This design was run with a modified .lib file in place of the original IHP SG13G2 PDK's. Gate delays, capacitances and power were changed (see the excerpt below), so these are not the results of the original IHP SG13G2. The PDK's .lef, .gds and wire RC files are unchanged.

## config.mk

```make
export PLATFORM = ihp-sg13g2
export DESIGN_NAME = ifu_prefetch
export DESIGN_NICKNAME = d
export VERILOG_FILES = /design/src/rtl/ifu_prefetch.sv
export SDC_FILE = /design/constraint.sdc
export NUM_CORES = 1
export LEC_CHECK = 0
export BUFFER_PORTS_ARGS = -buffer_cell sg13g2_buf_2
export CORE_ASPECT_RATIO = 1.1
export CORE_MARGIN = 20
export CORE_UTILIZATION = 51
export DETAILED_ROUTE_END_ITERATION = 8
export LIB_FILES = /design/modified/sg13g2_stdcell_typ_1p20V_25C.lib
export PLACE_DENSITY_LB_ADDON = 0.25
export SLEW_MARGIN = 20
export SYNTH_ARGS = -nofsm -noshare
export SYNTH_HDL_FRONTEND = slang
export SYNTH_SLANG_ARGS = --single-unit
```

## constraint.sdc

```tcl
create_clock -name clk -period 1.24 [get_ports clk]
set_input_delay 0.186 -clock clk [delete_from_list [all_inputs] [get_ports clk]]
set_output_delay 0.186 -clock clk [all_outputs]
set_load 0.03 [all_outputs]
```

## src/rtl/ifu_prefetch.sv

```systemverilog
// Instruction fetch front end: PC, ROM word reads, 2-entry prefetch FIFO whose head feeds IF/ID.
// ROM request to instr_o takes 2 cycles; hold stops fetching once FIFO + in-flight reach 2; jump flushes and redirects.
module ifu_prefetch #(
  parameter int                    DATA_WIDTH = 32,
  parameter int                    ADDR_WIDTH = 12,
  parameter logic [DATA_WIDTH-1:0] NOP_INSTR  = 'h00000013
) (
  input  logic                  clk,
  input  logic                  rstn,
  output logic                  rom_req_o,
  output logic [ADDR_WIDTH-1:0] rom_addr_o,
  input  logic [DATA_WIDTH-1:0] rom_data_i,
  input  logic                  hold_flag_i,
  input  logic                  jump_flag_i,
  input  logic [ADDR_WIDTH-1:0] jump_addr_i,
  output logic [DATA_WIDTH-1:0] instr_o,
  output logic [ADDR_WIDTH-1:0] instr_addr_o,
  output logic                  instr_valid_o
);

  typedef struct packed {
    logic [DATA_WIDTH-1:0] instr;
    logic [ADDR_WIDTH-1:0] addr;
  } entry_t;

  localparam logic [ADDR_WIDTH-1:0] ADDR_ONE = 1;

  entry_t                fifo_q [2];
  logic [ADDR_WIDTH-1:0] pc_q, pc_d;
  logic [ADDR_WIDTH-1:0] inflight_addr_q;
  logic                  inflight_q;
  logic                  rd_ptr_q, rd_ptr_d;
  logic                  wr_ptr_q, wr_ptr_d;
  logic [1:0]            count_q, count_d;
  logic                  pop, push;
  logic [2:0]            occupancy;

  assign instr_valid_o = (count_q != 2'd0);
  assign instr_o       = instr_valid_o ? fifo_q[rd_ptr_q].instr : NOP_INSTR;
  assign instr_addr_o  = instr_valid_o ? fifo_q[rd_ptr_q].addr  : '0;

  always_comb begin
    pop       = instr_valid_o & ~hold_flag_i & ~jump_flag_i;
    // A response landing in a jump cycle belongs to the pre-jump stream and is discarded.
    push      = inflight_q & ~jump_flag_i;
    occupancy = {1'b0, count_q} + {2'b00, inflight_q};
    rom_req_o  = 1'b0;
    rom_addr_o = pc_q;
    if (rstn) begin
      if (jump_flag_i) begin
        rom_req_o  = 1'b1;
        rom_addr_o = jump_addr_i;
      end else begin
        rom_req_o = (occupancy < (3'd2 + {2'b00, pop}));
      end
    end

    pc_d     = pc_q;
    rd_ptr_d = rd_ptr_q;
    wr_ptr_d = wr_ptr_q;
    count_d  = count_q;
    if (jump_flag_i) begin
      pc_d     = jump_addr_i + ADDR_ONE;
      rd_ptr_d = 1'b0;
      wr_ptr_d = 1'b0;
      count_d  = 2'd0;
    end else begin
      if (rom_req_o) pc_d = pc_q + ADDR_ONE;
      if (pop)       rd_ptr_d = ~rd_ptr_q;
      if (push)      wr_ptr_d = ~wr_ptr_q;
      count_d = count_q + {1'b0, push} - {1'b0, pop};
    end
  end

  always_ff @(posedge clk or negedge rstn) begin
    if (!rstn) begin
      pc_q            <= '0;
      inflight_q      <= 1'b0;
      inflight_addr_q <= '0;
      rd_ptr_q        <= 1'b0;
      wr_ptr_q        <= 1'b0;
      count_q         <= 2'd0;
      fifo_q[0]       <= '0;
      fifo_q[1]       <= '0;
    end else begin
      pc_q            <= pc_d;
      inflight_q      <= rom_req_o;
      inflight_addr_q <= rom_addr_o;
      rd_ptr_q        <= rd_ptr_d;
      wr_ptr_q        <= wr_ptr_d;
      count_q         <= count_d;
      if (push) fifo_q[wr_ptr_q] <= {rom_data_i, inflight_addr_q};
    end
  end

`ifndef SYNTHESIS
  always_ff @(posedge clk) begin
    if (rstn) begin
      assert (!(push && !pop && count_q == 2'd2))
        else $error("ifu_prefetch: prefetch FIFO overflow");
    end
  end
`endif

endmodule

```

## ihp-sg13g2_excerpts/config.mk

```make
# From ihp-sg13g2/config.mk (excerpt)
# The design's config.mk overrides what is set with ?=.
export DONT_USE_CELLS += \
sg13g2_lgcp_1 \
sg13g2_sighold \
sg13g2_slgcp_1 \
sg13g2_dfrbp_2
export IO_PLACER_V ?= Metal2
export IO_PLACER_H ?= Metal3
export MIN_ROUTING_LAYER    ?= Metal2
export MAX_ROUTING_LAYER    ?= Metal5
```

## ihp-sg13g2_excerpts/tech.lef

```lef
# From ihp-sg13g2/lef/sg13g2_tech.lef (excerpt)
LAYER Metal2
  TYPE ROUTING ;
  DIRECTION VERTICAL ;
  PITCH 0.48 ;
  WIDTH 0.20 ;
END Metal2
LAYER Metal3
  TYPE ROUTING ;
  DIRECTION HORIZONTAL ;
  PITCH 0.42 ;
  WIDTH 0.20 ;
END Metal3
LAYER Metal4
  TYPE ROUTING ;
  DIRECTION VERTICAL ;
  PITCH 0.48 ;
  WIDTH 0.20 ;
END Metal4
LAYER Metal5
  TYPE ROUTING ;
  DIRECTION HORIZONTAL ;
  PITCH 0.42 ;
  WIDTH 0.20 ;
END Metal5
# From ihp-sg13g2/lef/sg13g2_stdcell.lef (excerpt)
SITE CoreSite
  CLASS CORE ;
  SIZE 0.48 BY 3.78 ;
END CoreSite
```

## ihp-sg13g2_excerpts/setRC.tcl

```tcl
# From ihp-sg13g2/setRC.tcl (excerpt)
# Resistance in kohm and capacitance in pF, per um of wire. Final timing uses extracted values instead.
set_layer_rc -layer Metal2 -resistance 2.53519E-03 -capacitance 1.69121E-04
set_layer_rc -layer Metal3 -resistance 1.54329E-03 -capacitance 1.82832E-04
set_layer_rc -layer Metal4 -resistance 6.31424E-04 -capacitance 1.66454E-04
set_layer_rc -layer Metal5 -resistance 6.84051E-04 -capacitance 8.57431E-05
set_wire_rc -signal -resistance 2.07259E-03 -capacitance 1.73072E-04
set_wire_rc -clock -resistance 2.48603E-03 -capacitance 1.44812E-04
```

## ihp-sg13g2_excerpts/modified/cells.lib

```liberty
/* modified .lib: these are not the original PDK's values */
/* An excerpt, not the whole library; the values are the modified ones that the flow read. It holds,
   for a selection of cell families, the type with the most instances after synthesis of the first
   run. Some cells of the worst setup path after synthesis of the first run are included. Some of
   that path's arcs have their delay table, with only the index points near the path's slews and
   loads. Where several tables fit an arc's edges, the slowest sets its delay; tables that set no
   delay on this path are left out. Further tables are examples, with their first few index points
   only. Everything else is left out. */
/* /design/modified/sg13g2_stdcell_typ_1p20V_25C.lib (modified) */
library (sg13g2_stdcell_typ_1p20V_25C) {
  delay_model : table_lookup;
  capacitive_load_unit (1,pf);
  leakage_power_unit : "1pW";
  time_unit : "1ns";
  voltage_unit : "1V";
  input_threshold_pct_fall : 50;
  input_threshold_pct_rise : 50;
  nom_voltage : 1.2;
  output_threshold_pct_fall : 50;
  output_threshold_pct_rise : 50;
  slew_lower_threshold_pct_fall : 20;
  slew_lower_threshold_pct_rise : 20;
  slew_upper_threshold_pct_fall : 80;
  slew_upper_threshold_pct_rise : 80;
  power_lut_template (POWER_7x7ds1) {
    variable_1 : input_transition_time;
    variable_2 : total_output_net_capacitance;
  }
  lu_table_template (TIMING_DELAY_7x7ds1) {
    variable_1 : input_net_transition;
    variable_2 : total_output_net_capacitance;
  }
  power_lut_template (passive_POWER_7x1ds1) {
    variable_1 : input_transition_time;
  }
  cell (sg13g2_a21oi_1) {
    area : 9.072;
    cell_leakage_power : 128.214;
    pin (Y) {
      direction : "output";
      function : "!((A1*A2)+B1)";
      max_capacitance : 0.3;
      internal_power () {
        related_pin : "B1";
        rise_power (POWER_7x7ds1) {
          index_1 ("0.0186, 0.0966");
          index_2 ("0.001, 0.0234");
          values ( \
            "0.00260164, 0.00312072", \
            "0.00253268, 0.00283201" \
          );
        }
      }
    }
    pin (A1) {
      direction : "input";
      capacitance : 0.00316462;
    }
    pin (A2) {
      direction : "input";
      capacitance : 0.00320196;
    }
    pin (B1) {
      direction : "input";
      capacitance : 0.0030222;
    }
  }
  cell (sg13g2_a21oi_2) {
    area : 14.5152;
    pin (Y) {
      direction : "output";
      function : "!((A1*A2)+B1)";
      max_capacitance : 0.6;
      timing () {
        related_pin : "B1";
        timing_sense : negative_unate;
        timing_type : combinational;
        when : "(A1 * !A2)";
        cell_fall (TIMING_DELAY_7x7ds1) {
          index_1 ("0.0186, 0.0966");
          index_2 ("0.001, 0.0468");
          values ( \
            "0.019239, 0.0709534", \
            "0.0378839, 0.115188" \
          );
        }
      }
    }
    pin (A1) {
      direction : "input";
      capacitance : 0.00610369;
    }
    pin (A2) {
      direction : "input";
      capacitance : 0.00638429;
    }
    pin (B1) {
      direction : "input";
      capacitance : 0.00592212;
    }
  }
  cell (sg13g2_and2_1) {
    area : 9.072;
    cell_leakage_power : 134.858;
    pin (X) {
      direction : "output";
      function : "(A*B)";
      max_capacitance : 0.3;
      timing () {
        related_pin : "A";
        timing_sense : positive_unate;
        timing_type : combinational;
        cell_rise (TIMING_DELAY_7x7ds1) {
          index_1 ("0.0186, 0.0966, 0.174");
          index_2 ("0.001, 0.0234");
          values ( \
            "0.0590048, 0.120223", \
            "0.0876536, 0.149738", \
            "0.106454, 0.169274" \
          );
        }
      }
    }
    pin (A) {
      direction : "input";
      capacitance : 0.00241543;
    }
    pin (B) {
      direction : "input";
      capacitance : 0.00240931;
    }
  }
  cell (sg13g2_buf_1) {
    area : 7.2576;
    cell_leakage_power : 154.444;
    pin (X) {
      direction : "output";
      function : "A";
      max_capacitance : 0.3;
    }
    pin (A) {
      direction : "input";
      capacitance : 0.00208232;
    }
  }
  cell (sg13g2_buf_8) {
    area : 23.5872;
    pin (X) {
      direction : "output";
      function : "A";
      max_capacitance : 2.4;
      timing () {
        related_pin : "A";
        timing_sense : positive_unate;
        timing_type : combinational;
        cell_fall (TIMING_DELAY_7x7ds1) {
          index_1 ("0.0186, 0.0966, 0.174");
          index_2 ("0.001, 0.1872, 0.312");
          values ( \
            "0.0869963, 0.177446, 0.226737", \
            "0.138273, 0.230392, 0.279766", \
            "0.172413, 0.267519, 0.316913" \
          );
        }
      }
    }
    pin (A) {
      direction : "input";
      capacitance : 0.00788052;
    }
  }
  cell (sg13g2_dfrbpq_1) {
    area : 48.9888;
    cell_leakage_power : 474.78;
    pin (Q) {
      direction : "output";
      function : "IQ";
      max_capacitance : 0.3;
      timing () {
        related_pin : "CLK";
        timing_sense : non_unate;
        timing_type : rising_edge;
        cell_fall (TIMING_DELAY_7x7ds1) {
          index_1 ("0.0186, 0.0966");
          index_2 ("0.001, 0.0234");
          values ( \
            "0.149656, 0.202844", \
            "0.186137, 0.239447" \
          );
        }
      }
    }
    pin (CLK) {
      direction : "input";
      capacitance : 0.00265889;
      internal_power () {
        rise_power (passive_POWER_7x1ds1) {
          index_1 ("0.0186, 0.0966");
          values ( \
            "0.0167911, 0.016204" \
          );
        }
      }
    }
    pin (D) {
      direction : "input";
      capacitance : 0.00136284;
    }
    pin (RESET_B) {
      direction : "input";
      capacitance : 0.00488319;
    }
    ff (IQ,IQN) {
      clear : "RESET_B'";
      clocked_on : "CLK";
      next_state : "D";
    }
  }
  cell (sg13g2_inv_1) {
    area : 5.4432;
    cell_leakage_power : 86.9444;
    pin (Y) {
      direction : "output";
      function : "!(A)";
      max_capacitance : 0.3;
    }
    pin (A) {
      direction : "input";
      capacitance : 0.00275275;
    }
  }
  cell (sg13g2_inv_2) {
    area : 7.2576;
    pin (Y) {
      direction : "output";
      function : "!(A)";
      max_capacitance : 0.6;
      timing () {
        related_pin : "A";
        timing_sense : negative_unate;
        timing_type : combinational;
        cell_rise (TIMING_DELAY_7x7ds1) {
          index_1 ("0.0186, 0.0966, 0.174");
          index_2 ("0.001, 0.0468, 0.078");
          values ( \
            "0.0227099, 0.107064, 0.161987", \
            "0.0427526, 0.160929, 0.218055", \
            "0.0524847, 0.203333, 0.267315" \
          );
        }
      }
    }
    pin (A) {
      direction : "input";
      capacitance : 0.00544788;
    }
  }
  cell (sg13g2_mux2_1) {
    area : 18.144;
    cell_leakage_power : 344.875;
    pin (X) {
      direction : "output";
      function : "(!S*A0)+(S*A1)";
      max_capacitance : 0.3;
      timing () {
        related_pin : "A0";
        timing_sense : positive_unate;
        timing_type : combinational;
        cell_rise (TIMING_DELAY_7x7ds1) {
          index_1 ("0.0186, 0.0966");
          index_2 ("0.001, 0.0234");
          values ( \
            "0.0847611, 0.160528", \
            "0.122863, 0.198986" \
          );
        }
      }
      internal_power () {
        related_pin : "S";
        rise_power (POWER_7x7ds1) {
          index_1 ("0.0186, 0.0966");
          index_2 ("0.001, 0.0234");
          values ( \
            "0.0115275, 0.0120109", \
            "0.0114115, 0.0118703" \
          );
        }
      }
    }
    pin (A0) {
      direction : "input";
      capacitance : 0.00328105;
    }
    pin (A1) {
      direction : "input";
      capacitance : 0.00340384;
    }
    pin (S) {
      direction : "input";
      capacitance : 0.00595937;
    }
  }
  cell (sg13g2_nand2_1) {
    area : 7.2576;
    cell_leakage_power : 53.6221;
    pin (Y) {
      direction : "output";
      function : "!(A*B)";
      max_capacitance : 0.3;
    }
    pin (A) {
      direction : "input";
      capacitance : 0.00357855;
    }
    pin (B) {
      direction : "input";
      capacitance : 0.00369287;
    }
  }
  cell (sg13g2_nand4_1) {
    area : 10.8864;
    pin (Y) {
      direction : "output";
      function : "!(A*B*C*D)";
      max_capacitance : 0.3;
      timing () {
        related_pin : "B";
        timing_sense : negative_unate;
        timing_type : combinational;
        cell_fall (TIMING_DELAY_7x7ds1) {
          index_1 ("0.0966, 0.174");
          index_2 ("0.001, 0.0234");
          values ( \
            "0.118467, 0.343094", \
            "0.140954, 0.380146" \
          );
        }
      }
    }
    pin (A) {
      direction : "input";
      capacitance : 0.00356008;
    }
    pin (B) {
      direction : "input";
      capacitance : 0.00373282;
    }
    pin (C) {
      direction : "input";
      capacitance : 0.00375605;
    }
    pin (D) {
      direction : "input";
      capacitance : 0.00371918;
    }
  }
  cell (sg13g2_nor2_1) {
    area : 7.2576;
    cell_leakage_power : 98.679;
    pin (Y) {
      direction : "output";
      function : "!(A+B)";
      max_capacitance : 0.3;
    }
    pin (A) {
      direction : "input";
      capacitance : 0.00273661;
    }
    pin (B) {
      direction : "input";
      capacitance : 0.00262715;
    }
  }
  cell (sg13g2_nor2_2) {
    area : 10.8864;
    pin (Y) {
      direction : "output";
      function : "!(A+B)";
      max_capacitance : 0.3;
      timing () {
        related_pin : "B";
        timing_sense : negative_unate;
        timing_type : combinational;
        cell_rise (TIMING_DELAY_7x7ds1) {
          index_1 ("0.0186, 0.0966");
          index_2 ("0.001, 0.0234, 0.039");
          values ( \
            "0.0378943, 0.121167, 0.176869", \
            "0.0629336, 0.162555, 0.219508" \
          );
        }
      }
    }
    pin (A) {
      direction : "input";
      capacitance : 0.00522299;
    }
    pin (B) {
      direction : "input";
      capacitance : 0.00504389;
    }
  }
  cell (sg13g2_o21ai_1) {
    area : 9.072;
    cell_leakage_power : 165.898;
    pin (Y) {
      direction : "output";
      function : "!((A1+A2)*B1)";
      max_capacitance : 0.3;
      timing () {
        related_pin : "A1";
        timing_sense : negative_unate;
        timing_type : combinational;
        cell_rise (TIMING_DELAY_7x7ds1) {
          index_1 ("0.0186, 0.0966");
          index_2 ("0.001, 0.0234");
          values ( \
            "0.0561469, 0.187847", \
            "0.0800926, 0.215067" \
          );
        }
      }
    }
    pin (A1) {
      direction : "input";
      capacitance : 0.00293325;
    }
    pin (A2) {
      direction : "input";
      capacitance : 0.00290632;
    }
    pin (B1) {
      direction : "input";
      capacitance : 0.00279238;
    }
  }
  cell (sg13g2_or3_1) {
    area : 12.7008;
    cell_leakage_power : 81.6884;
    pin (X) {
      direction : "output";
      function : "(A+B+C)";
      max_capacitance : 0.3;
      timing () {
        related_pin : "A";
        timing_sense : positive_unate;
        timing_type : combinational;
        cell_rise (TIMING_DELAY_7x7ds1) {
          index_1 ("0.0186, 0.0966, 0.174");
          index_2 ("0.001, 0.0234");
          values ( \
            "0.0593919, 0.121621", \
            "0.0970066, 0.159599", \
            "0.12258, 0.186177" \
          );
        }
      }
    }
    pin (A) {
      direction : "input";
      capacitance : 0.00212727;
    }
    pin (B) {
      direction : "input";
      capacitance : 0.00207266;
    }
    pin (C) {
      direction : "input";
      capacitance : 0.00197053;
    }
  }
  cell (sg13g2_xnor2_1) {
    area : 14.5152;
    cell_leakage_power : 161.657;
    pin (Y) {
      direction : "output";
      function : "!(A^B)";
      max_capacitance : 0.3;
      timing () {
        related_pin : "B";
        timing_sense : positive_unate;
        timing_type : combinational;
        when : "A";
        cell_fall (TIMING_DELAY_7x7ds1) {
          index_1 ("0.0966, 0.174");
          index_2 ("0.001, 0.0234");
          values ( \
            "0.115393, 0.219359", \
            "0.13847, 0.24372" \
          );
        }
      }
    }
    pin (A) {
      direction : "input";
      capacitance : 0.00489096;
    }
    pin (B) {
      direction : "input";
      capacitance : 0.00442683;
    }
  }
}
```

Results with the modified .lib:
Use of the excerpt's cells after synthesis of the first run --
Cells by type:
- dfrbpq_1 | number 117, total area 5731.7 µm²
- mux2_1 | number 102, total area 1850.7 µm²
- nand2_1 | number 51, total area 370.1 µm²
- a21oi_1 | number 49, total area 444.5 µm²
- nor2_1 | number 14, total area 101.6 µm²
- buf_1 | number 13, total area 94.3 µm²
- xnor2_1 | number 10, total area 145.2 µm²
- o21ai_1 | number 9, total area 81.6 µm²
- buf_8 | number 8, total area 188.7 µm²
- inv_1 | number 7, total area 38.1 µm²
- and2_1 | number 4, total area 36.3 µm²
- a21oi_2 | number 2, total area 29.0 µm²
- or3_1 | number 1, total area 12.7 µm²
- nand4_1 | number 1, total area 10.9 µm²
- nor2_2 | number 1, total area 10.9 µm²
- inv_2 | number 1, total area 7.3 µm²
- other types (20) | number 106, total area 1206.3 µm²
- total | number 496, total area 10360.0 µm²

Cell delays on the worst setup path before layout of the first run --
No wires, ideal clock.
Launch: kind register to register, clock arrival at the launching flip-flop 0.0000 ns
Arcs:
- dfrbpq_1 | pins CLK->Q, edge in and out rise->fall, input slew 0.0000 ns, load 0.0078 pF, cell delay 0.1570 ns, arrival at the output 0.1570 ns
- buf_8 | pins A->X, edge in and out fall->fall, input slew 0.0328 ns, load 0.0194 pF, cell delay 0.1053 ns, arrival at the output 0.2623 ns
- o21ai_1 | pins A1->Y, edge in and out fall->rise, input slew 0.0322 ns, load 0.0031 pF, cell delay 0.0725 ns, arrival at the output 0.3348 ns
- a21o_2 | pins A2->X, edge in and out rise->rise, input slew 0.0578 ns, load 0.0120 pF, cell delay 0.1209 ns, arrival at the output 0.4557 ns
- o21ai_1 | pins A2->Y, edge in and out rise->fall, input slew 0.0411 ns, load 0.0159 pF, cell delay 0.0934 ns, arrival at the output 0.5491 ns
- inv_2 | pins A->Y, edge in and out fall->rise, input slew 0.0930 ns, load 0.0421 pF, cell delay 0.1464 ns, arrival at the output 0.6954 ns
- nand4_1 | pins B->Y, edge in and out rise->fall, input slew 0.1272 ns, load 0.0044 pF, cell delay 0.1624 ns, arrival at the output 0.8578 ns
- xnor2_1 | pins B->Y, edge in and out fall->fall, input slew 0.1189 ns, load 0.0049 pF, cell delay 0.1403 ns, arrival at the output 0.9981 ns
- nor2_2 | pins B->Y, edge in and out fall->rise, input slew 0.0578 ns, load 0.0061 pF, cell delay 0.0712 ns, arrival at the output 1.0693 ns
- a21oi_2 | pins B1->Y, edge in and out rise->fall, input slew 0.0609 ns, load 0.0014 pF, cell delay 0.0299 ns, arrival at the output 1.0992 ns
End of the path: data arrival time 1.0992 ns, data required time 1.1146 ns, path slack 0.0154 ns

Results with the modified .lib:
==> run_results.csv, run 1 <==
group,metric,value,unit
cts,clk_latency,0.53,ns
routing,wl_metal3,9.65,mm
placed_design,place_area,12200,um^2
timing,timing.slew.headroom,0.858,
layout,stdcell_area,16600,um^2
layout,fill_cells,519,
worst_hold_path,hold_class,"input pin to flip-flop",
power_and_ir_drop,switching_share,0.156,
power_and_ir_drop,vdd_drop_max,0.0128,V
routing,drtIter0Drc,313,
global_routing,grtUsageTotal,0.100,
yosys,synth.avg_cell_area,20.9,um^2
placed_design,place_hpwl,15.1,mm
floorplan,initial_core_util,0.533,
setup_path,critPathArrivalTime,1.43,ns
setup_path,crit_required,1.05,ns
yosys,synth.distinct_cells,36,
timing,rsz0062_at_grt,"true",
routing,antenna_left,0,
yosys,synth_area,10400,um^2
timing,setup-tns-final,-15.55,ns
placed_design,place_congestion,0.525,
timing,fmax,0.620,GHz
routing,routedWlPerCell,31.0,um
cts,cts.sinks,117,
placed_design,portBuffers,105,
yosys,yosys.cell_count.top_type,"dfrbpq_1",
cts,cts_buffers,49,
power_and_ir_drop,clockPowerShare,0.323,
flow_run,cap_viol_max_count,0,
yosys,yosysWarningCount,1,
timing,layout_setup_ws,-0.372,ns
power_and_ir_drop,p_sw,3.11,mW
layout,regArea,5750,um^2
floorplan,core_area,19400,um^2
floorplan,num_rows,38,
global_routing,grt_first_pass_wirelength,37.8,mm
yosys,yosys.area.top_type_share,0.553,
timing,slew_viol_final,0,
layout,multiInputGateArea,4390,um^2
timing,period_needed,1.61,ns
routing,vias_per_cell,6.04,
layout,area_growth_syn_to_layout,59.9,%
yosys,synth_top_cell_by_area,"dfrbpq_1",
power_and_ir_drop,p_int,16.8,mW
floorplan,io_pins,106,
power_and_ir_drop,p_per_area,1200,nW/um^2
floorplan,dieArea,33300,um^2
timing,worst_pin_slew,0.356,ns
power_and_ir_drop,p_leak,469,nW
status,outcome,"complete, but fails checks",
routing,metal4_length,1.06,mm
global_routing,grt_overflow,0,
power_and_ir_drop,seqPwrFrac,0.509,
layout,drive_gt1_frac,0.389,
global_routing,grt_max_degree,17,
routing,firstDrtPassIters,4,
routing,vias,4944,
yosys,synth_area_leaders,"dfrbpq_1 (55%), mux2_1 (18%), a21oi_1 (4.3%), nand2b_1 (4.0%), nand2_1 (3.6%)",
yosys,synthFlopType,"dfrbpq_1",
setup_path,crit_fanout,8,
cts,htree_levels,5,
timing,fanout_violations,1,
cts,path_clk_slew,0.03,ns
yosys,synth_common_cells,"dfrbpq_1 (117), mux2_1 (102), nand2_1 (51)",
cts,cts_max_path_buffers,3,
setup_path,worstSetupEndpointType,"output port",
floorplan,taps,0,
routing,drt_wl_total,25.4,mm
placed_design,post-place-ws,-0.445,ns
power_and_ir_drop,combPwrFrac,0.168,
yosys,ys_seq_elements,117,
setup_path,startpoint_type,"flip-flop",
routing,drc,0,
timing,fin_crit_sh,1.30,
yosys,syn-num-nets,544,
global_routing,antenna_found_initial,0,
layout,fin_nets,858,
global_routing,grt_pass1_vias,5172,
setup_path,worstSetupPathType,"flip-flop to output port",
routing,wl_metal2,14.6,mm
layout,antenna_cells,0,
cts,cts_root_buffer,"buf_8",
cts,cts_tree,"done",
status,violations,"fanout limit, setup timing",
timing,hold_viol_final,0,
yosys,netlist_instances,496,
floorplan,fp.dieH,189,um
yosys,ys_seq_area_frac,0.553,
timing,clock_skew,0.0195,ns
timing,finalSetupViolCount,53,
floorplan,dieWidth,176,um
layout,fin_util,0.852,
[power by group through the flow]
stage               clock, mW  sequential, mW  combinational (mW)
global placement            0            10.1                2.10
CTS                      6.40            10.1                3.02
floorplan                   0            10.0                1.47
finish                   6.44            10.1                3.34
global route             6.67            10.2                3.51
detailed placement          0            10.1                2.16
[cells by family (layout without fill, tap and decap cells)]
family,after synthesis,in the layout,synth area share
and+or+nand+nor,141,141,0.119
buffers and inverters,44,367,0.0515
muxes,105,105,0.184
DFF,117,117,0.553
xor gates and xnor gates,19,19,0.0266
AOI/OAI and AO/OA,70,70,0.0650
[area by class of cell]
cell class                 count  area share
clock buffer                  49      0.0908
sequential                   117       0.347
timing repair buffer         299       0.290
multi-input combinational    335       0.265
clock inverter                11     0.00361
inverter                       8     0.00350
[final timing paths]
check / start / cells past startpoint / to / slack (ns)
setup / recovery: rd_ptr_q / 5 / instr_o[14] / -0.37
hold / removal: jump_addr_i[10] / 3 / pc_q[10] / 0.02
setup reg to reg: count_q[0] / 11 / pc_q[1] / -0.18
hold reg to reg: inflight_addr_q[11] / 1 / fifo_q[11] / 0.31
max in group asynchronous: rstn / 6 / pc_q[10] / 0.12
min in group asynchronous: rstn / 2 / inflight_addr_q[4] / 0.08
[worst max-delay path: stages (launching register included)]
cell and delay (ns):
dfrbpq_2 0.23, buf_16 0.14, buf_16 0.11, nand2b_2 0.16, a21oi_2 0.12, buf_8 0.15
[registers in the layout, summed over array words and instances, names as in the netlist]
signal	cells
wr_ptr_q	1
inflight_addr_q	12
rd_ptr_q	1
fifo_q	88
inflight_q	1
count_q	2
pc_q	12
[timing repair]
item / in CTS / in global routing
resized for setup: 185 / 61
endpoints found under the setup margin: 82 / 92
setup buffers: 22 / 24
pin swaps: 24 / 19
hold endpoints to repair: 68 / 0
hold buffers: 36 / 0
[placed cells by master (no fill, tap or decap), types with 5 or more instances in the layout]
master / instances
nor2_1: 12
inv_1: 17
nor3_2: 5
nand2_2: 6
buf_8: 141
dlygate4sd3_1: 36
nand2b_1: 43
dfrbpq_2: 10
buf_2: 63
nand2_1: 46
a22oi_1: 6
o21ai_1: 9
buf_1: 80
mux2_1: 99
xor2_1: 9
mux2_2: 6
dfrbpq_1: 107
a21oi_2: 46
a21oi_1: 5
xnor2_1: 10
buf_16: 27
[routing by layer]
metal	vias up	global-route usage	part of all wire
Metal5	-	0	0.00091
Metal4	2	0.00297	0.042
Metal3	142	0.138	0.38
Metal2	2361	0.276	0.58
Metal1	2439	-	-
[metrics by stage]
step	std cells	total power [mW]	hold WS, ns
2_1_floorplan	496	11.5	0.256
3_3_place_gp	684	12.2	0.305
5_1_grt	819	20.4	0.0141
4_1_cts	803	19.5	0.00103
3_5_place_dp	686	12.3	0.313
6_report	819	19.9	0.0171
Note: power is estimated with default switching activity, not from simulation.
==> run 2, diff against run 1 <==
--- a/config.mk
+++ b/config.mk
@@ -12,6 +12,7 @@
 export DETAILED_ROUTE_END_ITERATION = 8
 export LIB_FILES = /design/modified/sg13g2_stdcell_typ_1p20V_25C.lib
 export PLACE_DENSITY_LB_ADDON = 0.25
+export RECOVER_POWER = 25
 export SLEW_MARGIN = 20
 export SYNTH_ARGS = -nofsm -noshare
 export SYNTH_HDL_FRONTEND = slang
Results with the modified .lib:
==> run 2 against run 1 <==
Effect of this change:
- the flow still finishes with violations (fanout limit, setup timing)
- clock-buffer cell count unchanged
- clock skew up 0.0015 ns
- largest power group unchanged
- flip-flop and latch count did not move
- die area did not move
==> run_results.csv, run 2 (synthesis gave the netlist of run 1 again) <==
group,metric,value,unit
status,violations,"fanout limit, setup timing",
global_routing,grt_max_degree,17,
floorplan,dieWidth,176,um
setup_path,r2r_start,"count_q[0]",
cts,cts_max_path_buffers,3,
timing,rsz0062_at_grt,"true",
layout,reg_top3,"fifo_q: 88 flops, inflight_addr_q: 12 flops, pc_q: 12 flops",
timing,layout_setup_ws,-0.374,ns
status,outcome,"complete, but fails checks",
layout,largest_register_ffs,88,
routing,firstDrtPassIters,4,
timing,hold_viol_final,0,
timing,finalSetupViolCount,63,
global_routing,grt_first_pass_wirelength,37.8,mm
layout,antenna_cells,0,
timing,slew_viol_final,0,
layout,area_growth_syn_to_layout,58.7,%
worst_hold_path,hold_class,"input pin to flip-flop",
timing,fmax,0.619,GHz
worst_hold_path,whs_path_depth,3,
setup_path,crit_required,1.05,ns
global_routing,grt_overflow,0,
cts,cts_tree,"done",
power_and_ir_drop,p_per_area,1210,nW/um^2
routing,routedWlPerCell,31.0,um
cts,cts_buffers,49,
cts,htree_levels,5,
global_routing,antenna_found_initial,0,
floorplan,num_rows,38,
setup_path,r2r-end,"pc_q[1]",
setup_path,crit_fanout,8,
routing,drc,0,
floorplan,core_area,19400,um^2
worst_hold_path,hold_start,"jump_addr_i[10]",
floorplan,dieArea,33300,um^2
layout,fin_nets,858,
layout,max_flop_register,"fifo_q",
worst_hold_path,holdPathEnd,"pc_q[10]",
power_and_ir_drop,vdd_drop_max,0.0115,V
setup_path,ff2ff_path_depth,11,
routing,wl_metal3,9.66,mm
cts,cts_root_buffer,"buf_8",
timing,worst_pin_slew,0.345,ns
placed_design,portBuffers,105,
cts,path_clk_slew,0.03,ns
global_routing,grtUsageTotal,0.100,
setup_path,critPathArrivalTime,1.43,ns
routing,metal4_length,864,um
routing,wl_metal2,14.8,mm
timing,hold_slack,0.0175,ns
routing,vias_per_cell,6.04,
timing,period_needed,1.61,ns
layout,stdcell_count,819,
floorplan,initial_core_util,0.533,
timing,fin_crit_sh,1.30,
routing,antenna_left,0,
floorplan,taps,0,
routing,drtIter0Drc,311,
cts,cts.sinks,117,
setup_path,startpoint_type,"flip-flop",
flow_run,cap_viol_max_count,0,
floorplan,fp.dieH,189,um
setup_path,rrSetupSlack,-0.18,ns
placed_design,dp_cells,686,
cts,clk_latency,0.53,ns
timing,fanout_violations,1,
power_and_ir_drop,p_leak,468,nW
layout,drive_gt1_frac,0.372,
floorplan,io_pins,106,
global_routing,grt_pass1_vias,5172,
timing,timing.slew.headroom,0.862,
routing,vias,4944,
placed_design,place_congestion,0.525,
setup_path,worstSetupPathType,"flip-flop to output port",
placed_design,place_hpwl,15.1,mm
timing,clock_skew,0.0210,ns
setup_path,worstSetupEndpointType,"output port",
layout,final_common_cell,"buf_8",
routing,drt_wl_total,25.4,mm
layout,mostFrequentLayoutCells,"buf_8 (134), dfrbpq_1 (110), mux2_1 (101)",
## run 2: changes by cell type in the layout (fill, tap and decap cells not counted)
cell,previous run,this run
buf_1,80,89
buf_2,63,61
buf_8,141,134
dfrbpq_1,107,110
dfrbpq_2,10,7
mux2_1,99,101
mux2_2,6,4
## run 2: through the flow
| step | setup slack (ns) | util | cell area [um^2] | power (mW) | TNS, ns |
|---|---|---|---|---|---|
| after detailed placement | -0.445 | 0.627 | 12200 | 12.3 | -14.51 |
| after floorplan | 0.0154 | - | 10400 | 11.5 | 0 |
| final | -0.374 | 0.846 | 16400 | 19.9 | -16.26 |
| after global routing | -0.449 | 0.846 | 16400 | 20.4 | -21.39 |
| after CTS | -0.354 | 0.823 | 16000 | 19.5 | -15.54 |
| after global placement | -0.169 | 0.626 | 12200 | 12.2 | -7.73 |
## run 2: final cells by class
| type | count | area [um^2] |
|---|---|---|
| Clock buffer | 49 | 1500 |
| Clock inverter | 11 | 59.9 |
| Fill cell | 539 | 3000 |
| Inverter | 8 | 58.1 |
| Multi-Input combinational cell | 335 | 4390 |
| Sequential cell | 117 | 5740 |
| Timing Repair Buffer | 299 | 4680 |
## run 2: report_power, final
part           total [mW]  switching [mW]  internal [mW]
sequential           10.1           0.461           9.67
clock                6.44            1.47           4.98
combinational        3.32            1.18           2.13
total                19.9            3.11           16.8
## run 2: worst max-delay path by stage
stage | startpoint | end
2_1_floorplan | inflight_q | pc_q[5]
3_3_place_gp | jump_flag_i | pc_q[11]
3_5_place_dp | rstn | pc_q[11]
4_1_cts | rd_ptr_q | instr_o[4]
5_1_grt | rd_ptr_q | instr_o[14]
6_report | rd_ptr_q | instr_o[14]
## run 2: timing repair
| item | CTS | global route |
|---|---|---|
| setup buffers | 22 | 24 |
| hold buffers | 36 | 0 |
| endpoints found under the setup margin | 82 | 92 |
| pin swaps | 24 | 19 |
| endpoints found under the hold margin | 68 | 0 |
| gates resized for setup | 185 | 61 |
## run 2: metal layers
layer,share of wire,vias up,global-route usage
Metal5,0.00091,-,0
Metal4,0.034,2,0.00297
Metal3,0.38,134,0.138
Metal2,0.58,2370,0.276
Metal1,-,2438,-
## run 2: critical path, stage by stage, from the launching register on
cell      delay (ns)
dfrbpq_2        0.23
buf_16          0.15
buf_16          0.11
nand2b_2        0.15
a21oi_2         0.12
buf_8           0.15
==> run 3, diff against run 2 <==
--- a/config.mk
+++ b/config.mk
@@ -13,6 +13,7 @@
 export LIB_FILES = /design/modified/sg13g2_stdcell_typ_1p20V_25C.lib
 export PLACE_DENSITY_LB_ADDON = 0.25
 export RECOVER_POWER = 25
+export SETUP_SLACK_MARGIN = 0.3
 export SLEW_MARGIN = 20
 export SYNTH_ARGS = -nofsm -noshare
 export SYNTH_HDL_FRONTEND = slang
Results with the modified .lib:
==> run 3 against run 2 <==
Effect of this change:
- the flow still finishes with violations (fanout limit, setup timing)
- core utilization is 0.91 points higher
- register-to-register slack hardly changed
- final cell count is 0.98% higher
- worst hold slack better by 0.019 ns
- clock skew is 0.015 ns lower
- sequential share of layout area is 0.27 points lower
- largest cell class unchanged
==> run_results.csv, run 3 (synthesis gave the netlist of run 1 again) <==
group,metric,value,unit
status,outcome,"complete, but fails checks",
status,violations,"fanout limit, setup timing",
setup_path,worstSetupPathType,"flip-flop to output port",
routing,highest_layer,"Metal5",
cts,htree_levels,5,
setup_path,critPathTopFamily,"buffers and inverters",
timing,hold_viol_final,0,
routing,wl_metal2,14.8,mm
setup_path,crit_top_cell,"buf_8",
power_and_ir_drop,p_leak,458,nW
placed_design,place_area,12400,um^2
setup_path,crit_required,1.05,ns
floorplan,io_pins,106,
placed_design,place_hpwl,15.3,mm
timing,fanout_violations,1,
routing,firstDrtPassIters,5,
placed_design,portBuffers,105,
cts,cts_tree,"done",
setup_path,critical-path-max-stage-delay,0.21,ns
timing,hold_slack,0.0365,ns
global_routing,grtUsageTotal,0.0999,
timing,fmax,0.632,GHz
global_routing,antenna_found_initial,0,
layout,stdcell_area,16600,um^2
power_and_ir_drop,vdd_drop_max,0.0330,V
global_routing,grt_overflow,0,
routing,drc,0,
setup_path,critPathArrivalTime,1.40,ns
floorplan,initial_core_util,0.533,
layout,fin_util,0.855,
timing,finalSetupViolCount,153,
timing,setup-tns-final,-23.65,ns
layout,mostFrequentLayoutCells,"buf_8 (117), dfrbpq_1 (101), buf_1 (99)",
layout,drive_gt1_frac,0.387,
cts,cts_root_buffer,"buf_8",
layout,area_growth_syn_to_layout,60.4,%
timing,rsz0062_at_grt,"true",
routing,vias,4971,
global_routing,grt_first_pass_wirelength,37.5,mm
routing,drt_wl_total,25.3,mm
worst_hold_path,hold_class,"input pin to flip-flop",
setup_path,startpoint_type,"flip-flop",
routing,metal4_length,1.20,mm
placed_design,place_congestion,0.527,
cts,cts_max_path_buffers,3,
floorplan,dieWidth,176,um
cts,clk_latency,0.52,ns
timing,worst_pin_slew,0.332,ns
layout,antenna_cells,0,
setup_path,critical_path.cell_chain,"buf_8 > buf_1 > nand2_1 > a21oi_2 > buf_8",
routing,drtIter0Drc,297,
floorplan,dieArea,33300,um^2
layout,max_flop_register,"fifo_q",
timing,fin_crit_sh,1.28,
floorplan,taps,0,
setup_path,crit_buf_inv,3,
flow_run,cap_viol_max_count,0,
cts,path_clk_slew,0.03,ns
power_and_ir_drop,p_total,19.9,mW
timing,timing.slew.headroom,0.867,
layout,reg_top3,"fifo_q: 88 flops, inflight_addr_q: 12 flops, pc_q: 12 flops",
global_routing,grt_max_degree,17,
power_and_ir_drop,p_per_area,1200,nW/um^2
routing,routedWlPerCell,30.6,um
global_routing,grt_pass1_vias,5123,
setup_path,slowest_stage,"dfrbpq_2",
cts,cts.sinks,117,
timing,clock_skew,0.00586,ns
layout,final_common_cell,"buf_8",
setup_path,crit_fanout,8,
floorplan,core_area,19400,um^2
setup_path,worstSetupEndpointType,"output port",
routing,vias_per_cell,6.01,
layout,fin_nets,866,
timing,layout_setup_ws,-0.341,ns
floorplan,num_rows,38,
layout,largest_register_ffs,88,
cts,cts_buffers,49,
timing,period_needed,1.58,ns
floorplan,fp.dieH,189,um
routing,wl_metal3,9.29,mm
routing,antenna_left,0,
timing,slew_viol_final,0,
[run 3: cell types whose count changed in the layout (fill, tap and decap cells not counted), moves of 9 or more]
cell,previous run,this run
buf_1,89,99
buf_8,134,117
dfrbpq_2,7,16
mux2_2,4,13
mux2_1,101,92
dfrbpq_1,110,101
[run 3: worst paths after layout]
check / depth (start not counted) / startpoint / slack (ns) / to
min reg2reg: 1 / inflight_addr_q[0] / 0.32 / fifo_q[0]
max reg2reg: 11 / pc_q[7] / -0.19 / inflight_addr_q[7]
min: 3 / jump_addr_i[0] / 0.04 / pc_q[0]
min in group asynchronous: 2 / rstn / 0.34 / pc_q[7]
max in group asynchronous: 4 / rstn / 0.13 / fifo_q[76]
max: 5 / rd_ptr_q / -0.34 / instr_addr_o[4]
[run 3: metrics by stage]
step                      setup slack (ns)  instances
after CTS                           -0.337        814
final                               -0.341        827
after global routing                -0.449        827
after detailed placement            -0.166        672
after global placement             -0.0792        671
after floorplan                     0.0675        496
[run 3: layer usage]
| metal | GRT usage | vias up |
|---|---|---|
| Metal1 | - | 2463 |
| Metal2 | 0.278 | 2320 |
| Metal3 | 0.135 | 186 |
| Metal4 | 0.00351 | 2 |
| Metal5 | 0 | - |
[run 3: cell type report]
type,count,area (um^2)
Timing Repair Buffer,307,4810
Clock buffer,49,1500
Fill cell,538,2830
Multi-Input combinational cell,335,4410
Clock inverter,11,59.9
Sequential cell,117,5760
Inverter,8,67.1
[run 3: timing repair]
| item | CTS | global route |
|---|---|---|
| hold buffers | 39 | 0 |
| resized for setup | 180 | 31 |
| endpoints found under the setup margin | 159 | 161 |
| setup buffers | 43 | 13 |
| hold endpoints to repair | 74 | 0 |
| pin swaps | 20 | 15 |
[run 3: worst register-to-register path, stage delays in order (launching register included)]
cell and delay [ns]:
dfrbpq_2 0.20, nor2b_2 0.14, a21oi_2 0.05, a21oi_2 0.10, buf_1 0.12, buf_1 0.09, buf_1 0.10, buf_1 0.11
buf_1 0.11, buf_1 0.09, buf_1 0.10, buf_1 0.10
[run 3: power by group]
group	internal [mW]	total, mW	switching, mW
Sequential	9.69	10.1	0.439
Combinational	2.12	3.30	1.18
Clock	4.97	6.44	1.47
